## config.mk

```make
export PLATFORM = asap7
export DESIGN_NAME = muldiv_unit
export DESIGN_NICKNAME = d
export VERILOG_FILES = /design/src/rtl/muldiv_unit.sv
export SDC_FILE = /design/constraint.sdc
export NUM_CORES = 1
export LEC_CHECK = 0
export BUFFER_PORTS_ARGS = -buffer_cell BUFx2_ASAP7_75t_R
export CORE_MARGIN = 0.5
export CORE_UTILIZATION = 45
export CORNER = TC
export DETAILED_ROUTE_END_ITERATION = 7
export GPL_ROUTABILITY_DRIVEN = 0
export SLEW_MARGIN = 15
export SYNTH_ARGS = -nofsm -noshare
export SYNTH_HDL_FRONTEND = slang
export SYNTH_SLANG_ARGS = --single-unit
```

## constraint.sdc

```tcl
# times in ps, capacitances in fF
create_clock -name Clock -period 740 [get_ports Clock]
set_input_delay 0 -clock Clock [delete_from_list [all_inputs] [get_ports Clock]]
set_output_delay 0 -clock Clock [all_outputs]
set_load 10 [all_outputs]
```

## src/rtl/muldiv_unit.sv

```systemverilog
`default_nettype none
// ============================================================================
// Module   : muldiv_unit
// Purpose  : Iterative RV32M multiply/divide unit, WIDTH-generic. It produces
//            one result bit per cycle. Valid/ready handshakes on both sides
//            let the execute stage stall on in_ready and out_valid.
// Ports    : Clock     - single clock, all state on the rising edge
//            Reset     - synchronous, active-high; clears all state and Out
//            Kill      - pipeline flush, aborts any operation in flight
//            in_valid  - request valid
//            in_ready  - unit idle and not being flushed
//            funct     - 000 MUL, 001 MULH, 010 MULHSU, 011 MULHU,
//                        100 DIV, 101 DIVU, 110 REM,    111 REMU
//            A, B      - rs1/dividend/multiplicand, rs2/divisor/multiplier
//            out_valid - result valid, held until out_ready
//            out_ready - consumer accepts result
//            Out       - result
// Config   : MULDIV_EARLY_OUT_EN - when defined, divide-by-zero, signed
//            overflow and multiply-by-zero finish straight from PREP
//            (out_valid in cycle 2). Results are identical either way.
// Revision : 1.0 - initial release
// ============================================================================
module muldiv_unit #(
    parameter int WIDTH = 32,
    parameter int CNT_W = $clog2(WIDTH) + 1
) (
    input  logic             Clock,
    input  logic             Reset,
    input  logic             Kill,
    input  logic             in_valid,
    output logic             in_ready,
    input  logic [2:0]       funct,
    input  logic [WIDTH-1:0] A,
    input  logic [WIDTH-1:0] B,
    output logic             out_valid,
    input  logic             out_ready,
    output logic [WIDTH-1:0] Out
);

    localparam logic [2:0] c_ST_IDLE = 3'd0;
    localparam logic [2:0] c_ST_PREP = 3'd1;
    localparam logic [2:0] c_ST_CALC = 3'd2;
    localparam logic [2:0] c_ST_FIX  = 3'd3;
    localparam logic [2:0] c_ST_DONE = 3'd4;

    localparam logic [CNT_W-1:0] c_CNT_INIT = CNT_W'(WIDTH);
    localparam logic [CNT_W-1:0] c_CNT_LAST = CNT_W'(1);
    localparam logic [WIDTH-1:0] c_MIN_INT  = {1'b1, {(WIDTH-1){1'b0}}};

    logic [2:0]         r_state;
    logic [2:0]         r_funct;
    logic [WIDTH-1:0]   r_a;            // raw A until PREP, then |A|
    logic [WIDTH-1:0]   r_b;            // raw B until PREP, then |B|
    logic [2*WIDTH-1:0] r_acc;          // mul: product/multiplier, div: rem/quotient
    logic [CNT_W-1:0]   r_cnt;
    logic               r_neg_res;      // negate product or quotient in FIX
    logic               r_neg_rem;      // negate remainder in FIX
    logic               r_special;      // architectural corner case detected
    logic [WIDTH-1:0]   r_special_val;
    logic [WIDTH-1:0]   r_out;
    logic               r_out_valid;

    // ------------------------------------------------------------------
    // Operand decode (valid while in PREP, when r_a/r_b still hold raw A/B)
    // ------------------------------------------------------------------
    logic               w_is_div;
    logic               w_signed_a;
    logic               w_signed_b;
    logic               w_sa;
    logic               w_sb;
    logic [WIDTH-1:0]   w_mag_a;
    logic [WIDTH-1:0]   w_mag_b;
    logic               w_div_zero;
    logic               w_ovf;
    logic               w_mul_zero;
    logic               w_special;
    logic [WIDTH-1:0]   w_special_val;

    assign w_is_div   = r_funct[2];
    assign w_signed_a = w_is_div ? ~r_funct[0] : (r_funct[1:0] != 2'b11);
    assign w_signed_b = w_is_div ? ~r_funct[0] : ~r_funct[1];
    assign w_sa       = w_signed_a & r_a[WIDTH-1];
    assign w_sb       = w_signed_b & r_b[WIDTH-1];
    assign w_mag_a    = w_sa ? -r_a : r_a;
    assign w_mag_b    = w_sb ? -r_b : r_b;

    assign w_div_zero = w_is_div & (r_b == '0);
    assign w_ovf      = w_is_div & ~r_funct[0] & (r_a == c_MIN_INT) & (&r_b);
    assign w_mul_zero = ~w_is_div & ((r_a == '0) | (r_b == '0));
    assign w_special  = w_div_zero | w_ovf | w_mul_zero;

    // funct[1] separates remainder from quotient for the divide opcodes.
    always_comb begin
        w_special_val = '0;
        if (w_div_zero) begin
            w_special_val = r_funct[1] ? r_a : '1;
        end else if (w_ovf) begin
            w_special_val = r_funct[1] ? '0 : r_a;
        end
    end

    // ------------------------------------------------------------------
    // Iteration datapath
    // ------------------------------------------------------------------
    // Shift-add multiply: the multiplier sits in the low half and is
    // consumed LSB first while partial sums enter from the top.
    logic [WIDTH:0]     w_add;
    logic [2*WIDTH-1:0] w_mul_next;

    assign w_add      = {1'b0, r_acc[2*WIDTH-1:WIDTH]} +
                        (r_acc[0] ? {1'b0, r_a} : {(WIDTH+1){1'b0}});
    assign w_mul_next = {w_add, r_acc[WIDTH-1:1]};

    // Restoring divide: the dividend shifts out of the low half into a
    // WIDTH+1 bit trial remainder, quotient bits shift in at the bottom.
    // When the trial is >= divisor the true difference fits WIDTH bits.
    logic [WIDTH:0]     w_trial;
    logic               w_ge;
    logic [WIDTH-1:0]   w_sub;
    logic [2*WIDTH-1:0] w_div_next;

    assign w_trial    = {r_acc[2*WIDTH-1:WIDTH], r_acc[WIDTH-1]};
    assign w_ge       = (w_trial >= {1'b0, r_b});
    assign w_sub      = w_trial[WIDTH-1:0] - r_b;
    assign w_div_next = {(w_ge ? w_sub : w_trial[WIDTH-1:0]), r_acc[WIDTH-2:0], w_ge};

    // ------------------------------------------------------------------
    // Sign fix-up and result select
    // ------------------------------------------------------------------
    logic [2*WIDTH-1:0] w_prod_fix;
    logic [WIDTH-1:0]   w_quo_fix;
    logic [WIDTH-1:0]   w_rem_fix;
    logic [WIDTH-1:0]   w_result;

    assign w_prod_fix = r_neg_res ? -r_acc : r_acc;
    assign w_quo_fix  = r_neg_res ? -r_acc[WIDTH-1:0] : r_acc[WIDTH-1:0];
    assign w_rem_fix  = r_neg_rem ? -r_acc[2*WIDTH-1:WIDTH] : r_acc[2*WIDTH-1:WIDTH];

    always_comb begin
        w_result = w_prod_fix[WIDTH-1:0];
        case (r_funct)
            3'b000:                 w_result = w_prod_fix[WIDTH-1:0];
            3'b001, 3'b010, 3'b011: w_result = w_prod_fix[2*WIDTH-1:WIDTH];
            3'b100, 3'b101:         w_result = w_quo_fix;
            default:                w_result = w_rem_fix;
        endcase
        if (r_special) begin
            w_result = r_special_val;
        end
    end

    // ------------------------------------------------------------------
    // Control FSM
    // ------------------------------------------------------------------
    always_ff @(posedge Clock) begin
        if (Reset) begin
            r_state       <= c_ST_IDLE;
            r_funct       <= '0;
            r_a           <= '0;
            r_b           <= '0;
            r_acc         <= '0;
            r_cnt         <= '0;
            r_neg_res     <= 1'b0;
            r_neg_rem     <= 1'b0;
            r_special     <= 1'b0;
            r_special_val <= '0;
            r_out         <= '0;
            r_out_valid   <= 1'b0;
        end else if (Kill) begin
            // Flush discards work in flight but leaves Out as it was.
            r_state     <= c_ST_IDLE;
            r_out_valid <= 1'b0;
        end else begin
            case (r_state)
                c_ST_IDLE: begin
                    if (in_valid) begin
                        r_funct <= funct;
                        r_a     <= A;
                        r_b     <= B;
                        r_state <= c_ST_PREP;
                    end
                end
                c_ST_PREP: begin
                    r_a           <= w_mag_a;
                    r_b           <= w_mag_b;
                    r_acc         <= {{WIDTH{1'b0}}, (w_is_div ? w_mag_a : w_mag_b)};
                    r_neg_res     <= w_sa ^ w_sb;
                    r_neg_rem     <= w_sa;
                    r_cnt         <= c_CNT_INIT;
                    r_special     <= w_special;
                    r_special_val <= w_special_val;
                    r_state       <= c_ST_CALC;
`ifdef MULDIV_EARLY_OUT_EN
                    if (w_special) begin
                        r_out       <= w_special_val;
                        r_out_valid <= 1'b1;
                        r_state     <= c_ST_DONE;
                    end
`endif
                end
                c_ST_CALC: begin
                    r_acc <= w_is_div ? w_div_next : w_mul_next;
                    r_cnt <= r_cnt - c_CNT_LAST;
                    if (r_cnt == c_CNT_LAST) begin
                        r_state <= c_ST_FIX;
                    end
                end
                c_ST_FIX: begin
                    r_out       <= w_result;
                    r_out_valid <= 1'b1;
                    r_state     <= c_ST_DONE;
                end
                c_ST_DONE: begin
                    if (out_ready) begin
                        r_out_valid <= 1'b0;
                        r_state     <= c_ST_IDLE;
                    end
                end
                default: begin
                    r_out_valid <= 1'b0;
                    r_state     <= c_ST_IDLE;
                end
            endcase
        end
    end

    assign in_ready  = (r_state == c_ST_IDLE) && !Kill;
    assign out_valid = r_out_valid;
    assign Out       = r_out;

endmodule
`default_nettype wire

```

## asap7_excerpts/config.mk

```make
# Excerpt of asap7/config.mk
# A value set with ?= is a default, which the design's own settings replace.
export DONT_USE_CELLS          = *x1p*_ASAP7* *xp*_ASAP7*
export DONT_USE_CELLS          += SDF* ICG*
export IO_PLACER_H             ?= M4
export IO_PLACER_V             ?= M5
export MIN_ROUTING_LAYER       ?= M2
export MIN_CLK_ROUTING_LAYER   ?= M4
export MAX_ROUTING_LAYER       ?= M7
```

## asap7_excerpts/tech.lef

```lef
# Excerpt of asap7/lef/asap7_tech_1x_201209.lef
LAYER M2
  TYPE ROUTING ;
  DIRECTION HORIZONTAL ;
  WIDTH 0.018 ;
  PITCH 0.045 0.036 ;
END M2
LAYER M3
  TYPE ROUTING ;
  DIRECTION VERTICAL ;
  PITCH 0.036 ;
  WIDTH 0.018 ;
END M3
LAYER M4
  TYPE ROUTING ;
  DIRECTION HORIZONTAL ;
  PITCH 0.048 ;
  WIDTH 0.024 ;
END M4
LAYER M5
  TYPE ROUTING ;
  DIRECTION VERTICAL ;
  PITCH 0.048 ;
  WIDTH 0.024 ;
END M5
LAYER M6
  TYPE ROUTING ;
  DIRECTION HORIZONTAL ;
  PITCH 0.064 ;
  WIDTH 0.032 ;
END M6
LAYER M7
  TYPE ROUTING ;
  DIRECTION VERTICAL ;
  PITCH 0.064 ;
  WIDTH 0.032 ;
  TYPE ROUTING ;
  DIRECTION VERTICAL ;
END M7
# Excerpt of asap7/lef/asap7sc7p5t_28_R_1x_220121a.lef
SITE asap7sc7p5t
  CLASS CORE ;
  SIZE 0.054 BY 0.270 ;
END asap7sc7p5t
```

## asap7_excerpts/setRC.tcl

```tcl
# Excerpt of asap7/setRC.tcl
# Resistance in kohm and capacitance in fF, per um of wire. Final timing uses extracted values instead.
set_layer_rc -layer M2 -resistance 4.62311E-02 -capacitance 1.84542E-01
set_layer_rc -layer M3 -resistance 3.63251E-02 -capacitance 1.53955E-01
set_layer_rc -layer M4 -resistance 2.03083E-02 -capacitance 1.89434E-01
set_layer_rc -layer M5 -resistance 1.93005E-02 -capacitance 1.71593E-01
set_layer_rc -layer M6 -resistance 1.18619E-02 -capacitance 1.76146E-01
set_layer_rc -layer M7 -resistance 1.25311E-02 -capacitance 1.47030E-01
set_wire_rc -signal -resistance 3.23151E-02 -capacitance 1.73323E-01
set_wire_rc -clock -resistance 5.13971E-02 -capacitance 1.44549E-01
```

## asap7_excerpts/cells.lib

```liberty
/* An excerpt, not the whole library; the values are those that the flow read. Cells: for some kinds
   of gate, the type with the most total area after synthesis of the first run. It also covers part
   of the worst setup path after synthesis of the first run. Some of that path's arcs have their
   delay table, with only the index points near the path's slews and loads. Of an arc's conditions,
   only those that set its delay on the path are kept. All files have the units and conditions of
   the first. Everything else is left out. */
/* asap7/lib/NLDM/asap7sc7p5t_AO_RVT_TT_nldm_211120.lib.gz */
library (asap7sc7p5t_AO_RVT_TT_nldm_211120) {
  delay_model : table_lookup;
  capacitive_load_unit (1,ff);
  leakage_power_unit : "1pW";
  time_unit : "1ps";
  voltage_unit : "1V";
  input_threshold_pct_fall : 50;
  input_threshold_pct_rise : 50;
  nom_temperature : 25;
  nom_voltage : 0.7;
  output_threshold_pct_fall : 50;
  output_threshold_pct_rise : 50;
  slew_lower_threshold_pct_fall : 10;
  slew_lower_threshold_pct_rise : 10;
  slew_upper_threshold_pct_fall : 90;
  slew_upper_threshold_pct_rise : 90;
  operating_conditions (PVT_0P7V_25C) {
    process : 1;
    temperature : 25;
    voltage : 0.7;
  }
  lu_table_template (delay_template_7x7_x1) {
    variable_1 : input_net_transition;
    variable_2 : total_output_net_capacitance;
  }
  cell (AO21x1_ASAP7_75t_R) {
    area : 0.08748;
    leakage_power () {
      value : 121.333;
    }
    pin (Y) {
      direction : output;
      function : "(A1 * A2) + (B)";
      timing () {
        related_pin : "A2";
        timing_sense : positive_unate;
        timing_type : combinational;
        cell_fall (delay_template_7x7_x1) {
          index_1 ("40, 80");
          index_2 ("1.44, 2.88, 5.76");
          values ( \
            "31.4172, 36.8163, 46.514", \
            "38.3814, 43.853, 53.7463" \
          );
        }
      }
    }
    pin (A1) {
      direction : input;
      capacitance : 0.556025;
    }
    pin (A2) {
      direction : input;
      capacitance : 0.57002;
    }
    pin (B) {
      direction : input;
      capacitance : 0.570737;
    }
  }
}
/* asap7/lib/NLDM/asap7sc7p5t_INVBUF_RVT_TT_nldm_220122.lib.gz */
library (asap7sc7p5t_INVBUF_RVT_TT_nldm_211120) {
  lu_table_template (delay_template_7x7_x1) {
    variable_1 : input_net_transition;
    variable_2 : total_output_net_capacitance;
  }
  cell (INVx1_ASAP7_75t_R) {
    area : 0.04374;
    pin (Y) {
      direction : output;
      function : "!A";
      timing () {
        related_pin : "A";
        timing_sense : negative_unate;
        timing_type : combinational;
        cell_fall (delay_template_7x7_x1) {
          index_1 ("40, 80");
          index_2 ("1.44, 2.88");
          values ( \
            "17.8226, 24.5832", \
            "23.7179, 33.1966" \
          );
        }
      }
    }
    pin (A) {
      direction : input;
      capacitance : 0.619928;
    }
  }
}
/* asap7/lib/NLDM/asap7sc7p5t_OA_RVT_TT_nldm_211120.lib.gz */
library (asap7sc7p5t_OA_RVT_TT_nldm_211120) {
  lu_table_template (delay_template_7x7_x1) {
    variable_1 : input_net_transition;
    variable_2 : total_output_net_capacitance;
  }
  cell (OA211x2_ASAP7_75t_R) {
    area : 0.11664;
    leakage_power () {
      value : 158.446;
    }
    pin (Y) {
      direction : output;
      function : "(A1 * B * C) + (A2 * B * C)";
    }
    pin (A1) {
      direction : input;
      capacitance : 0.488092;
    }
    pin (A2) {
      direction : input;
      capacitance : 0.516908;
    }
    pin (B) {
      direction : input;
      capacitance : 0.393812;
    }
    pin (C) {
      direction : input;
      capacitance : 0.404454;
    }
  }
  cell (OAI22x1_ASAP7_75t_R) {
    area : 0.1458;
    pin (Y) {
      direction : output;
      function : "(!A1 * !A2) + (!B1 * !B2)";
      timing () {
        related_pin : "A1";
        timing_sense : negative_unate;
        timing_type : combinational;
        when : "(!A2 * B1 * !B2)";
        cell_rise (delay_template_7x7_x1) {
          index_1 ("10, 20");
          index_2 ("2.88, 5.76");
          values ( \
            "20.3517, 31.7807", \
            "22.938, 34.3964" \
          );
        }
      }
    }
    pin (A1) {
      direction : input;
      capacitance : 1.07027;
    }
    pin (A2) {
      direction : input;
      capacitance : 1.2082;
    }
    pin (B1) {
      direction : input;
      capacitance : 0.978748;
    }
    pin (B2) {
      direction : input;
      capacitance : 1.12179;
    }
  }
}
/* asap7/lib/NLDM/asap7sc7p5t_SEQ_RVT_TT_nldm_220123.lib */
library (asap7sc7p5t_SEQ_RVT_TT_nldm_220123) {
  cell (DFFHQNx1_ASAP7_75t_R) {
    area : 0.2916;
    leakage_power () {
      value : 229.737;
    }
    pin (QN) {
      direction : output;
      function : "IQN";
    }
    pin (CLK) {
      direction : input;
      capacitance : 0.474736;
    }
    pin (D) {
      direction : input;
      capacitance : 0.558822;
    }
    ff (IQN,IQNN) {
      clocked_on : "CLK";
      next_state : "!D";
    }
  }
}
/* asap7/lib/NLDM/asap7sc7p5t_SIMPLE_RVT_TT_nldm_211120.lib.gz */
library (asap7sc7p5t_SIMPLE_RVT_TT_nldm_211120) {
  lu_table_template (delay_template_7x7_x1) {
    variable_1 : input_net_transition;
    variable_2 : total_output_net_capacitance;
  }
  cell (FAx1_ASAP7_75t_R) {
    area : 0.20412;
    pin (CON) {
      direction : output;
      function : "(!A * !B) + (!A * !CI) + (!B * !CI)";
      timing () {
        related_pin : "B";
        timing_sense : negative_unate;
        timing_type : combinational;
        when : "(!A * CI)";
        cell_rise (delay_template_7x7_x1) {
          index_1 ("10, 20, 40");
          index_2 ("1.44, 2.88");
          values ( \
            "27.8644, 39.2851", \
            "31.0582, 42.4856", \
            "37.3889, 48.8179" \
          );
        }
      }
    }
    pin (SN) {
      direction : output;
      function : "(A * B * !CI) + (A * !B * CI) + (!A * B * CI) + (!A * !B * !CI)";
    }
    pin (A) {
      direction : input;
      capacitance : 1.82696;
    }
    pin (B) {
      direction : input;
      capacitance : 1.99671;
    }
    pin (CI) {
      direction : input;
      capacitance : 1.49446;
    }
  }
  cell (OR3x1_ASAP7_75t_R) {
    area : 0.08748;
    pin (Y) {
      direction : output;
      function : "(A) + (B) + (C)";
      timing () {
        related_pin : "A";
        timing_sense : positive_unate;
        timing_type : combinational;
        cell_fall (delay_template_7x7_x1) {
          index_1 ("20, 40, 80");
          index_2 ("0.72, 1.44, 2.88, 5.76");
          values ( \
            "29.6559, 33.2429, 39.1567, 49.4658", \
            "35.1281, 38.7962, 44.7739, 55.0552", \
            "43.2963, 47.0516, 53.1983, 63.8639" \
          );
        }
      }
    }
    pin (A) {
      direction : input;
      capacitance : 0.591509;
    }
    pin (B) {
      direction : input;
      capacitance : 0.553062;
    }
    pin (C) {
      direction : input;
      capacitance : 0.553348;
    }
  }
  cell (XNOR2x2_ASAP7_75t_R) {
    area : 0.16038;
    leakage_power () {
      value : 236.537;
    }
    pin (Y) {
      direction : output;
      function : "(A * B) + (!A * !B)";
      timing () {
        related_pin : "A";
        timing_sense : positive_unate;
        timing_type : combinational;
        when : "B";
        cell_fall (delay_template_7x7_x1) {
          index_1 ("5, 10");
          index_2 ("1.44, 2.88");
          values ( \
            "26.8903, 30.5251", \
            "28.2114, 31.8405" \
          );
        }
      }
    }
    pin (A) {
      direction : input;
      capacitance : 0.972655;
    }
    pin (B) {
      direction : input;
      capacitance : 0.940348;
    }
  }
}
```

[Cells and area after synthesis of the first run, for the excerpt's cell types]
Instances and area
  DFFHQNx1: count 208, total area 60.653 sq um
  XNOR2x2: count 250, total area 40.095 sq um
  AO21x1: count 315, total area 27.556 sq um
  OA211x2: count 163, total area 19.012 sq um
  OR3x1: count 89, total area 7.786 sq um
  INVx1: count 164, total area 7.173 sq um
  OAI22x1: count 32, total area 4.666 sq um
  FAx1: count 2, total area 0.408 sq um
  types not in the excerpt (44): count 1467, total area 148.774 sq um
  all cells: count 2690, total area 316.124 sq um

[Slew, load and delay along the worst setup path after synthesis of the first run]
OpenSTA, ideal clock, no wires.
Start of the path
  path kind: register to register
  clock arrival at the launching flip-flop: 0.0 ps
Arcs
  DFFHQNx1: arc CLK to QN, edges rise to fall, input transition 0.0 ps, load 0.53 fF, cell delay 42.3 ps
  BUFx2: arc A to Y, edges fall to fall, input transition 17.1 ps, load 4.12 fF, cell delay 28.0 ps
  BUFx2: arc A to Y, edges fall to fall, input transition 18.4 ps, load 6.88 fF, cell delay 33.4 ps
  BUFx2: arc A to Y, edges fall to fall, input transition 27.4 ps, load 6.51 fF, cell delay 35.8 ps
  BUFx2: arc A to Y, edges fall to fall, input transition 26.4 ps, load 6.56 fF, cell delay 35.5 ps
  BUFx2: arc A to Y, edges fall to fall, input transition 26.5 ps, load 6.99 fF, cell delay 36.3 ps
  BUFx2: arc A to Y, edges fall to fall, input transition 27.9 ps, load 7.74 fF, cell delay 38.0 ps
  OR3x1: arc A to Y, edges fall to fall, input transition 30.3 ps, load 2.54 fF, cell delay 40.6 ps
  FAx1: arc B to CON, edges fall to rise, input transition 24.1 ps, load 1.56 fF, cell delay 33.3 ps
  INVx1: arc A to Y, edges rise to fall, input transition 49.6 ps, load 1.64 fF, cell delay 20.2 ps
  OR2x2: arc B to Y, edges fall to fall, input transition 22.4 ps, load 0.96 fF, cell delay 26.9 ps
  MAJx2: arc C to Y, edges fall to fall, input transition 9.7 ps, load 0.58 fF, cell delay 26.5 ps
  OA21x2: arc A2 to Y, edges fall to fall, input transition 9.7 ps, load 1.99 fF, cell delay 26.4 ps
  OAI22x1: arc A1 to Y, edges fall to rise, input transition 13.4 ps, load 3.24 fF, cell delay 22.7 ps
  AOI211x1: arc A1 to Y, edges rise to fall, input transition 42.4 ps, load 2.39 fF, cell delay 32.9 ps
  AO21x1: arc A2 to Y, edges fall to fall, input transition 44.1 ps, load 2.10 fF, cell delay 34.6 ps
  OA21x2: arc A2 to Y, edges fall to fall, input transition 19.5 ps, load 0.97 fF, cell delay 27.0 ps
  XNOR2x2: arc A to Y, edges fall to fall, input transition 9.8 ps, load 0.54 fF, cell delay 25.9 ps
  OA222x2: arc C1 to Y, edges fall to fall, input transition 9.0 ps, load 1.01 fF, cell delay 31.6 ps
  NOR2x1: arc B to Y, edges fall to rise, input transition 12.2 ps, load 0.56 fF, cell delay 9.6 ps
End of the path
  arrival: 607.5 ps
  required time: 719.3 ps
  path slack: 111.8 ps

==> results of run 1 <==
## cell families after synthesis
| logic type | Yosys count | share of synthesized area, % |
|---|---|---|
| AND/OR/NAND/NOR | 864 | 24.8 |
| flip-flops | 208 | 19.2 |
| XOR/XNOR | 292 | 14.8 |
| adder cells (fa/ha/maj) | 32 | 1.37 |
| buffers and inverters | 425 | 8.85 |
| AO/OA/AOI/OAI | 869 | 31.0 |
## layout make-up
class | instances | area [sq um] | area share [%]
clock buffer | 20 | 5.37 | 1.60
clock inverter | 6 | 1.11 | 0.330
inverter | 165 | 7.28 | 2.16
tap | 246 | 7.17 | 2.13
timing repair buffer | 355 | 27.0 | 8.02
multi-input combinational | 2057 | 228 | 67.7
sequential | 208 | 60.7 | 18.1
## worst min path at each step
stage | endpoint | cells past startpoint | start | slack [ps]
4_1_cts | r_a[5] | 6 | A[5] | 0.05
3_3_place_gp | r_funct[2] | 2 | funct[2] | 36
2_1_floorplan | r_funct[0] | 1 | funct[0] | 19
3_5_place_dp | r_funct[2] | 2 | funct[2] | 36
6_report | r_a[5] | 6 | A[5] | 5
5_1_grt | r_a[5] | 6 | A[5] | 2
## cell usage in the layout, fill, tap and decap left out, types with 89 or more instances in the layout
master	instances
AND3x1	120
INVx1	161
AND2x2	196
OA21x2	122
BUFx2	300
AO21x1	315
DFFHQNx1	205
OR3x1	89
NAND2x1	157
OA211x2	163
XNOR2x2	250
NOR2x1	111
## metrics by stage
stage               cells  instance area, sq um  hold WS, ps  power, mW  worst slack (ps)
detailed placement   2836                   315         36.4      0.690               161
global placement     2836                   315         36.0      0.690               169
CTS                  3056                   336       0.0474      0.997               164
global route         3057                   336         2.43       1.02               137
finish               3057                   336         4.66       1.00               161
floorplan            2690                   316         19.4      0.645               112
## worst max-delay path, cell delays in order (launching register included)
cell and delay [ps]:
DFFHQNx1 93, AND5x2 59, AND4x2 47, AND5x2 49, AND4x2 42, AND4x2 42, AND3x2 33, NAND2x1 15
OR3x1 35, AND2x4 26, OR3x1 31, BUFx3 45, OAI22x1 27
## sequential cells by signal (all words and copies together) (netlist names)
name / flops
r_a: 32
r_state: 3
r_neg_res: 1
r_cnt: 6
Out: 32
r_neg_rem: 1
r_special_val: 32
r_acc: 64
r_special: 1
r_b: 32
out_valid: 1
r_funct: 3
## per-layer routing
metal  up-vias  global-route usage (%)
M5           4                    2.53
M7           -                       0
M3        2046                    30.5
M6           0                       0
M1        9698                       -
M2       14850                    36.5
M4         165                    5.82
## power groups by stage
stage                     combinational (mW)  clock, mW  sequential, mW
after global placement                 0.298          0           0.392
after CTS                              0.317      0.299           0.382
after floorplan                        0.278          0           0.368
after global routing                   0.331      0.310           0.382
after detailed placement               0.298          0           0.392
final                                  0.322      0.299           0.382
## repair_timing
item	CTS	global route
endpoints found under the hold margin	75	1
setup endpoints to repair	0	0
hold buffers	194	1
==> flow_results.org, run 1 <==
** Clock network
- Clock tree synthesis inserted a total of 15 buffers.
- In this run the number of H-tree levels came out at 1.
- For this design, the sink count on the clock tree is about 210.
- The number of gates resized after CTS was 0.
- Clock-pin slew was measured on the worst setup and hold paths at around 16 ps.
- The tree is rooted in a BUFx8.
- After clock tree synthesis, the setup repair step added 0 buffers.
- Latest clock arrival within the worst-skew pair :: approximately 91 ps
- Clock tree from TritonCTS :: done
- The clock passes through at most 3 buffers.

** Synthesis
- In the post-synthesis netlist, the cell with the most instances is AO21x1.
- For this run, the number of Yosys warnings is 1.
- Cell area after synthesis :: around 320 sq um
- Area share of the largest cell type after synthesis :: around a fifth
- Leading register cell type out of synthesis :: DFFHQNx1
- Register bit total from synthesis :: approximately 210
- Dominant cells by area after synthesis :: DFFHQNx1, XNOR2x2, AO21x1
- Top cell type by total area after synthesis :: DFFHQNx1
- Sequential fraction of the synthesis area :: roughly a fifth
- Counting flops with an async set or reset pin after synthesis yields a share of 0%.
- Synth top cells by count :: AO21x1, XNOR2x2, BUFx2
- In the synthesized netlist, the number of instances is around 2700.
- Post-Synthesis Net Count :: 2764
- Number of distinct library cells after synthesis :: 52
- Averaged over all synthesized cells, the footprint is 0.118 sq um.

** Worst setup path
- For the worst setup path, the data arrival time is approximately 650 ps.
- Largest driver fanout on the critical path :: 25
- The worst register-to-register path has a depth of 12.
- The worst register-to-register path has a setup slack of ~160 ps.
- For the worst setup path, the data required time is between 800 and 900 ps.
- Critical path launch point type :: flip-flop
- Following the worst setup path forward leads to its endpoint at r_special_val[14].
- Worst setup EP type :: flip-flop
- Destination of the worst register-to-register timing path :: r_special_val[14]
- In this run the worst setup path begins at r_a[4].
- Critical register-to-register path startpoint :: r_a[4]
- The critical path is of the reg -> reg type.

** STA
- Setup repair after global routing left no endpoint under its margin.
- For this run, the top clock speed supported by timing is 1730 MHz.
- The clock arrives with 10.9 ps of skew.
- Final-report hold violation count :: 0
- For the final routed database, the setup TNS stands at 0 ps.
- Setup violations remaining at the end of the flow were counted as 0.
- Final max-slew violation count :: 0
- Worst-Margin Slew :: 255 ps
- In this run the tightest slew margin relative to its limit is between 20% and 30%.
- After layout, the minimum clock period comes to 579 ps.
- After layout, the worst path uses 78.3% of the clock period.

** Detailed routing
- After detailed routing, the average wire length per cell comes to 3.31 um.
- Across all layers, the routed design uses ~27000 vias.
- The detailed router used layers up to and including M6.
- Detailed routing placed a total of between 4 and 5 mm of wire on M3.
- For this run, the detailed router's first-pass iteration total came to 4.
- Routed M4 length :: roughly 1.4 mm
- DRC violation count after routing :: 0
- Number of DRC markers after the initial detailed-route iteration :: ~740
- Dividing the detail-routed via count by the number of cells gives slightly below 9.
- Final wirelength :: about 10 mm
- Count of nets left with antenna violations after detail routing :: 0
- Wire length the detailed router placed on M2 :: roughly 3.8 mm

** Pwr
- Across the VDD grid, the largest voltage drop is 0.00215 V.
- For this design the static power due to leakage is 346 nW.
- Power density of the placed cells :: roughly 3000 mW/mm^2
- Share of total power consumed by net switching :: around a third
- Cell internal pwr :: around 670 uW
- Power share of the clock group :: just under 30%
- Registers are responsible for between 30% and 40% of the overall power.
- Portion of total power attributed to combinational logic :: about 32%
- The analysis attributes to net switching a power of approximately 330 uW.

** Die
- I/O pin count :: around 110
- Core Footprint :: ~700 sq um
- Width of the chip :: 27.5 um
- The die covers about 760 sq um.
- The floorplan has 98 rows.
- Die boundary height :: 27.5 um
- Starting density of the core :: ~45%

** Global route
- The first global-routing pass estimated roughly 14 mm of wire.
- Global route overflow :: 0
- Total global-route track usage :: 15.5%
- Vias in the first global route :: 23181
- Entering global routing, the biggest net connects 80 pins.

** Finish
- For this run, the post-layout net count is ~2900.
- Final core occ :: roughly half
- The layout has 3570 filler cells.
- Compared with the post-synthesis result, the final layout area differs by 6.33%.
- Of the cells placed in the final design, the portion with a size suffix greater than 1 is between 40% and 50%.
- The number of antenna diodes in the final layout is 0.

** Min path
- Class of the most critical hold timing path :: in -> reg

** Place
- Final HPWL from detailed placement :: 7.64 mm
- IO buf count :: approximately 110

** Flow run
- Max-cap violations in this run came to 0.

** Run status
- Run status :: complete, no violations
(Power assumes the default switching activity.)
==> run 2: changes to the inputs <==
--- a/config.mk
+++ b/config.mk
@@ -11,6 +11,7 @@
 export CORNER = TC
 export DETAILED_ROUTE_END_ITERATION = 7
 export GPL_ROUTABILITY_DRIVEN = 0
+export PLACE_DENSITY = 0.66
 export SLEW_MARGIN = 15
 export SYNTH_ARGS = -nofsm -noshare
 export SYNTH_HDL_FRONTEND = slang
==> constraint.sdc (replaced) <==
# times in ps, capacitances in fF
create_clock -name Clock -period 496 [get_ports Clock]
set_input_delay 0 -clock Clock [delete_from_list [all_inputs] [get_ports Clock]]
set_output_delay 0 -clock Clock [all_outputs]
set_load 10 [all_outputs]
==> flow_results.org, run 2 (same netlist as run 1, synthesis figures left out) <==
** Finish
- In the layout the commonest cells are AO21x1, BUFx2, XNOR2x2.
- The library cell used most frequently in the layout, excluding fill and tap cells, is AO21x1.
- Final core occ :: 49.8% (+1.7 points)
- Flip-flop count of the largest register, all copies and words added :: 64 (unchanged)
- The layout filler cell count came to 3565 (-0.14%).
- The post-route non-filler standard cell count came to 3175 (+3.9%).
- Compared with the post-synthesis result, the final layout area differs by 10.2%.
- Multi-input logic area :: 228 sq um (about the same)
- Number of antenna cells inserted :: 0 (unchanged)
- Reg with most FFs :: r_acc
- The final net count was 2995 (+4.1%).
- The share of cells above drive strength 1 was 49.1% (+2.2 points).
- Area of all sequential standard cells :: 60.7 sq um (unchanged)

** Pwr
- Power share of the clock group :: 31.1% (+1.3 points)
- The design internal power came to 1.05 mW (+57%).
- The sequential cell fraction of total power was 34.9% (-3.1 points).
- Net switching component of the power :: 496 uW (+49%)
- Share of total power consumed by net switching :: 32.0% (-1.2 points)
- Power density of the placed cells :: 4450 mW/mm^2 (+49%)
- Worst vdd rail ir drop :: 0.00342 V (+59%)
- Portion of total power attributed to combinational logic :: 33.9% (+1.8 points)
- Cell leakage power :: 373 nW (+7.9%)

** STA
- Setup violations, final :: 13 (+13)
- The fmax is 1990 MHz (+15%).
- Share of the clock period used by the worst path :: 101% (+23 points)
- Setup Total Neg Slack :: -61.6 ps (-61.6 ps)
- Worst-Margin Slew :: 253 ps (-1.32 ps)
- The number of slew-limit violations in the final report was 0 (unchanged).
- The minimum clock period is 502 ps (-77.4 ps).
- The hold slack is 1.88 ps (-2.79 ps).
- The max-slew headroom at the worst pin was 20.8% (+0.41 points).
- The number of endpoints with negative hold slack in the final report is 0 (unchanged).
- RSZ-0062 raised after global routing :: yes
- The worst clock skew is 8.56 ps (-2.32 ps).
- The setup slack after layout was -6.02 ps (-167 ps).

** Die
- Overall die area :: 756 sq um (unchanged)
- The y dimension of the die is 27.5 um (unchanged).
- Rows :: 98 (unchanged)
- The die width is 27.5 um (unchanged).
- The core area came to 700 sq um (unchanged).
- Starting density of the core :: 45.2% (unchanged)
- The I/O pin total is 106 (unchanged).

** Detailed routing
- The antenna violation net count after detailed routing is 0 (unchanged).
- Number of DRC markers after the initial detailed-route iteration :: 848 (+14%)
- M3 wire length :: 4.68 mm (-1.2%)
- Avg WL per Cell :: 3.21 um (-3.0%)
- DRC violation count after routing :: 0 (unchanged)
- Via Count :: 27755 (+3.7%)
- Detailed-routing iteration count for the pre-antenna-repair pass :: 5 (+1)
- Wire length the detailed router placed on M2 :: 3.60 mm (-4.6%)
- The routed wire length was 10.2 mm (+0.78%).
- Drt via density :: 8.74 (-0.15%)
- Max layer used :: M6
- Routed M4 length :: 1.61 mm (+19%)

** Min path
- Class of the most critical hold timing path :: in -> reg

** Worst setup path
- The critical path in this run is classified as reg -> reg.
- Worst setup EP type :: flip-flop
- WP data arrival :: 567 ps (-79 ps)
- Critical path launch point type :: flip-flop
- Required time worst endpoint :: 561 ps (-246 ps)
- The biggest fanout along the worst timing path came to 13 (-48%).
- Register-to-Register Setup Slack :: -6 ps (-167 ps)

** Global route
- The number of global-route vias before repair is 23621 (+1.9%).
- Total global-route track usage :: 15.4% (-0.053 points)
- Pin count of the biggest net entering global routing :: 90 (+13%)
- Wire length of the first global-routing pass :: 14.4 mm (+0.27%)
- The aggregate global routing overflow is 0 (unchanged).

** Run status
- Run status :: finished, violations left
- The final reports fail on setup timing.

** Place
- Final HPWL from detailed placement :: 7.88 mm (+3.1%)
- IO buf count :: 105 (unchanged)
- Placed Cells incl. Taps :: 2964 (+4.5%)
- The worst slack at placement is -0.199 ps (-161 ps).

** Flow run
- Max capacitance violation total :: 0 (unchanged)

** Clock network
- Cell at the root of the clock tree :: BUFx8
- TritonCTS built the clock tree.
- Maximum number of buffers from clock root to sink :: 3 (unchanged)
- Cts bufs inserted :: 14 (-1)
- Num Clock Sinks :: 208 (unchanged)
- The level count of the clock H-tree was 1 (unchanged).
- The clock transition at the registers of the reported paths came to 18 ps (+2 ps).
- The clock latency of the later-clocked register in the worst-skew pair came to 87 ps (-4 ps).
[run 2: changes by cell type in the layout (fill, tap and decap cells not counted), moves of 2 or more]
cell    change
BUFx24      +3
BUFx3     +128
BUFx6f      +9
BUFx4f      -2
BUFx2      -19
[run 2: layout make-up]
cell class | count | area share, %
Tap cell | 246 | 2.06
Clock buffer | 20 | 1.79
Multi-Input combinational cell | 2057 | 65.3
Sequential cell | 208 | 17.4
Clock inverter | 4 | 0.234
Timing Repair Buffer | 475 | 11.1
Inverter | 165 | 2.09
[run 2: final timing paths]
| check | start | to | depth (start not counted) |
|---|---|---|---|
| setup / recovery | r_a[0] | r_special_val[23] | 12 |
| hold / removal | A[19] | r_a[19] | 6 |
| setup reg to reg | r_a[0] | r_special_val[23] | 12 |
| hold reg to reg | r_special_val[13] | r_special_val[13] | 1 |
[run 2: stage by stage]
step	cell area [sq um]	power, mW
6_report	348	1.55
5_1_grt	348	1.57
4_1_cts	347	1.54
3_5_place_dp	327	1.05
3_3_place_gp	327	1.04
2_1_floorplan	317	0.963
[run 2: worst max-delay path, cell delays in order (launching register included)]
cell and delay, ps:
DFFHQNx1 61, AND5x2 45, AND4x2 40, AND5x2 40
AND4x2 41, AND4x2 42, AND3x2 32, NAND2x1 14
OR3x1 34, AND2x4 23, OR3x1 43, BUFx10 35
OAI22x1 20
[run 2: per-layer routing]
metal / vias to the layer above / track usage (%)
M5: 4 / 2.79
M3: 2376 / 29.7
M4: 183 / 5.13
M6: 0 / 0
M7: - / 0
M2: 15257 / 37.6
M1: 9935 / -
[run 2: power by group through the flow]
stage	combinational, mW	sequential [mW]	clock (mW)
final	0.526	0.541	0.482
after global routing	0.538	0.541	0.495
after CTS	0.514	0.542	0.480
after detailed placement	0.489	0.558	0
after global placement	0.487	0.558	0
after floorplan	0.415	0.548	0
[run 2: what timing repair did]
| action | CTS | global route |
|---|---|---|
| hold buffers | 176 | 0 |
| resized for setup | 0 | 12 |
| setup buffers | 0 | 9 |
| endpoints found under the setup margin | 0 | 36 |
| hold endpoints to repair | 79 | 0 |
==> run 3: changes to the inputs <==
--- a/config.mk
+++ b/config.mk
@@ -5,6 +5,7 @@
 export SDC_FILE = /design/constraint.sdc
 export NUM_CORES = 1
 export LEC_CHECK = 0
+export ABC_AREA = 1
 export BUFFER_PORTS_ARGS = -buffer_cell BUFx2_ASAP7_75t_R
 export CORE_MARGIN = 0.5
 export CORE_UTILIZATION = 45
==> flow_results.org, run 3 <==
** STA
- The accumulated negative setup slack was 0 ps (+61.6 ps).
- The ratio of final minimum period to clock period is 94.2% (-7.0 points).
- Setup violations, final :: 0 (-13)
- The worst-margin pin slew was 326 ps (+72.9 ps).
- The minimum clock period was 467 ps (-34.6 ps).
- The number of slew-limit violations in the final report is 12 (+12).
- Final-report hold violation count :: 0 (unchanged)
- The worst clock skew was 9.20 ps (+0.644 ps).
- Slew headroom :: -1.96% (-23 points)
- The fmax came to 2140 MHz (+7.4%).
- RSZ-0062 raised after global routing :: no
- Worst hold slack :: 4.67 ps (+2.79 ps)

** Detailed routing
- The detail-routed net length per standard cell was 3.04 um (-5.1%).
- The antenna violation net count after detailed routing was 0 (unchanged).
- Drt via density :: 8.13 (-7.0%)
- The number of remaining DRC errors came to 0 (unchanged).
- Wire length the detailed router placed on M2 :: 4.11 mm (+14%)
- Number of DRC markers after the initial detailed-route iteration :: 480 (-43%)
- The number of search-and-repair iterations in the first detailed-routing pass was 5 (unchanged).
- The routed wire length is 11.7 mm (+15%).
- The number of vias in the routed layout came to 31255 (+13%).
- M3 wire length :: 5.72 mm (+22%)
- The M4 wirelength from detailed routing came to 1.57 mm (-2.3%).

** Die
- The y dimension of the die is 29.5 um (+7.2%).
- Rows :: 105 (+7.1%)
- Core Footprint :: 805 sq um (+15%)
- The die width is 29.5 um (+7.2%).
- The area of the die came to 870 sq um (+15%).
- The I/O pin total came to 106 (unchanged).
- Starting density of the core :: 45.4% (+0.22 points)

** Synthesis
- The simple-gate area share of the yosys netlist was 28.9% (+4.1 points).
- Count leader, synth :: AOI21x1
- The adder and majority gate portion of the synthesized area came to 0.184% (-1.2 points).
- DFFHQNx1 takes more of the synthesized area than any other cell.
- The post-synth design cell area is 365 sq um (+16%).
- Average cell area after synthesis :: 0.109 sq um (-7.1%)
- The count of yosys warnings during synthesis is 1 (unchanged).
- Number of distinct library cells after synthesis :: 49 (-5.8%)
- Counting instances in the post-synthesis netlist gives the leading cell types as AOI21x1, NAND2x1, INVx1.
- Dominant cells by area after synthesis :: DFFHQNx1, AOI21x1, OAI21x1
- The share of the synthesized netlist area taken by xor and xnor gates is 7.73% (-7.1 points).
- The fraction of post-synthesis cell area in the top cell type by area was 16.6% (-2.6 points).
- For this run, the leading register cell type out of synthesis is DFFHQNx1.
- The area fraction in compound gates after synthesis is 36.8% (+5.8 points).
- Dominant combinational cell family by area after synthesis :: compound AO/OA/AOI/OAI gates
- Post-Synthesis Net Count :: 3421 (+24%)
- The cell count after synthesis was 3347 (+24%).
- Ys async rst share :: 0% (unchanged)
- Sequential fraction of the synthesis area :: 16.6% (-2.6 points)
- Register bit total from synthesis :: 208 (unchanged)

** Clock network
- Post-CTS Setup Inserts :: 0 (unchanged)
- Latest clock arrival within the worst-skew pair :: 88 ps (about the same)
- Clock tree from TritonCTS :: done
- Post-CTS clock slew at the launch and capture registers of the worst setup and hold paths :: 17 ps (about the same)
- The level count of the clock H-tree came to 1 (unchanged).
- Num Clock Sinks :: 208 (unchanged)
- Maximum number of buffers from clock root to sink :: 3 (unchanged)
- Cell at the root of the clock tree :: BUFx8
- Cts bufs inserted :: 15 (+1)

** Pwr
- Post-layout total power :: 1.65 mW (+6.5%)
- Cell leakage power :: 398 nW (+6.6%)
- Power density of the placed cells :: 4170 mW/mm^2 (-6.1%)
- Worst vdd rail ir drop :: 0.00269 V (-21%)

** Worst setup path
- Worst R2R Path Depth :: 12 (unchanged)
- STA classifies the critical path endpoint as a flip-flop.
- Register-to-Register Setup Slack :: 29 ps (+35 ps)
- CP Depth :: 12 (unchanged)
- WP data arrival :: 541 ps (-26 ps)
- Among all stages on the critical path, the largest delay is contributed by DFFHQNx1.
- The critical path in this run is classified as reg -> reg.
- The biggest fanout along the worst timing path came to 29 (+16).
- Required time worst endpoint :: 570 ps (+9 ps)
- The startpoint identified for the worst register-to-register timing path is r_acc[45].
- The highest cell delay on the worst timing path was 93 ps (+32 ps).
- Buffer and inverter count on the worst path :: 1 (unchanged)
- CP endpoint :: r_acc[43]
- Top Family by Delay on Critical Path :: simple AND/OR/NAND/NOR gates
- The signal on the critical path passes through XOR2x2 > NOR2x1 > AND2x2 > NAND2x1 > NOR2x1 > AOI21x1 > NAND2x2 > BUFx6f > NOR2x2 > AND2x2 > OAI21x1 > AOI21x1.
- The worst setup path is launched from a flip-flop.
- Destination of the worst register-to-register timing path :: r_acc[43]
- Launch point of the critical path :: r_acc[45]

** Global route
- The global-route total usage across every layer is 16.0% (+0.56 points).
- The number of global-route vias before repair is 26366 (+12%).
- Pin count of the biggest net entering global routing :: 111 (+23%)
- Wire length of the first global-routing pass :: 16.6 mm (+16%)
- The aggregate global routing overflow is 0 (unchanged).

** Finish
- Fraction of final layout cells with drive strength greater than 1 :: 29.2% (-20 points)
- Relative to the synthesized area, the layout overhead comes to 8.18%.
- Counting flops per register, the top entry is r_acc.
- Most frequent cells in the layout :: AOI21x1, NAND2x1, INVx1
- The library cell used most frequently in the layout, excluding fill and tap cells, is AOI21x1.
- Flip-flop count of the largest register, all copies and words added :: 64 (unchanged)
- The final net count is 3646 (+22%).
- The antenna cell count came to 0 (unchanged).

** Min path
- Class of the most critical hold timing path :: in -> reg

** Flow run
- The max-cap check violation count came to 0 (unchanged).

** Place
- Final HPWL from detailed placement :: 9.39 mm (+19%)
- IO buf count :: 105 (unchanged)

** Run status
- The flow ran to the end, but the final reports show violations.
- The checks that failed: slew limit.
==> run 3: cell types whose count changed after synthesis, sizes merged, moves of 70 or more <==
cell	delta
INV	+212
OR2	-70
NAND2	+269
NOR2	+194
OA211	-113
XNOR2	-223
OAI21	+289
XOR2	+107
AOI21	+386
==> run 3: through the flow <==
stage	setup WS, ps	util, %	std cells	instance area, sq um
after floorplan	88.3	-	3347	365
after global placement	50.9	46.2	3589	372
after detailed placement	46.8	46.2	3589	372
after CTS	41.3	49.0	3842	395
after global routing	19.5	49.1	3844	395
final	28.6	49.1	3844	395
==> run 3: worst min path at each step <==
stage,start,endpoint,cells after the start
2_1_floorplan,funct[2],r_funct[2],1
3_3_place_gp,funct[2],r_funct[2],2
3_5_place_dp,funct[2],r_funct[2],2
4_1_cts,out_ready,r_state[2],7
5_1_grt,B[1],r_b[1],5
6_report,B[1],r_b[1],5
==> run 3: logic make-up (layout without fill, tap and decap cells) <==
group	Yosys count	after routing
DFF	208	208
and+or+nand+nor	1124	1124
adders and majority gates	4	4
AOI/OAI and AO/OA	1230	1230
buffers and inverters	605	839
xor gates and xnor gates	176	176
==> run 3: routing by layer <==
layer / global-route usage [%] / part of all wire, %
M2: 36.7 / 35
M3: 32.8 / 49
M4: 5.15 / 13
M5: 2.60 / 2.5
M6: 0 / 0
M7: 0 / 0.043
==> run 3: report_power, final <==
part | internal, mW | switching, mW
combinational | 0.256 | 0.387
sequential | 0.525 | 0.0399
clock | 0.234 | 0.207
total | 1.02 | 0.634
==> run 3: tightest hold or removal path: stages <==
cell and delay [ps]:
BUFx2 13, BUFx2 16, AO21x1 21, AO21x1 16
OA211x2 22
==> run 3: area by class of cell <==
type / count / area (sq um)
clock inverter: 5 / 0.802
timing repair buffer: 436 / 34.7
tap: 263 / 7.67
multi-input combinational: 2534 / 269
clock buffer: 21 / 5.39
fill: 4326 / 410
inverter: 377 / 17.1
sequential: 208 / 60.7
==> run 3: what timing repair did <==
action | CTS | global route
hold buffers | 227 | 0
hold endpoints to repair | 100 | 0
gates resized for setup | 0 | 0
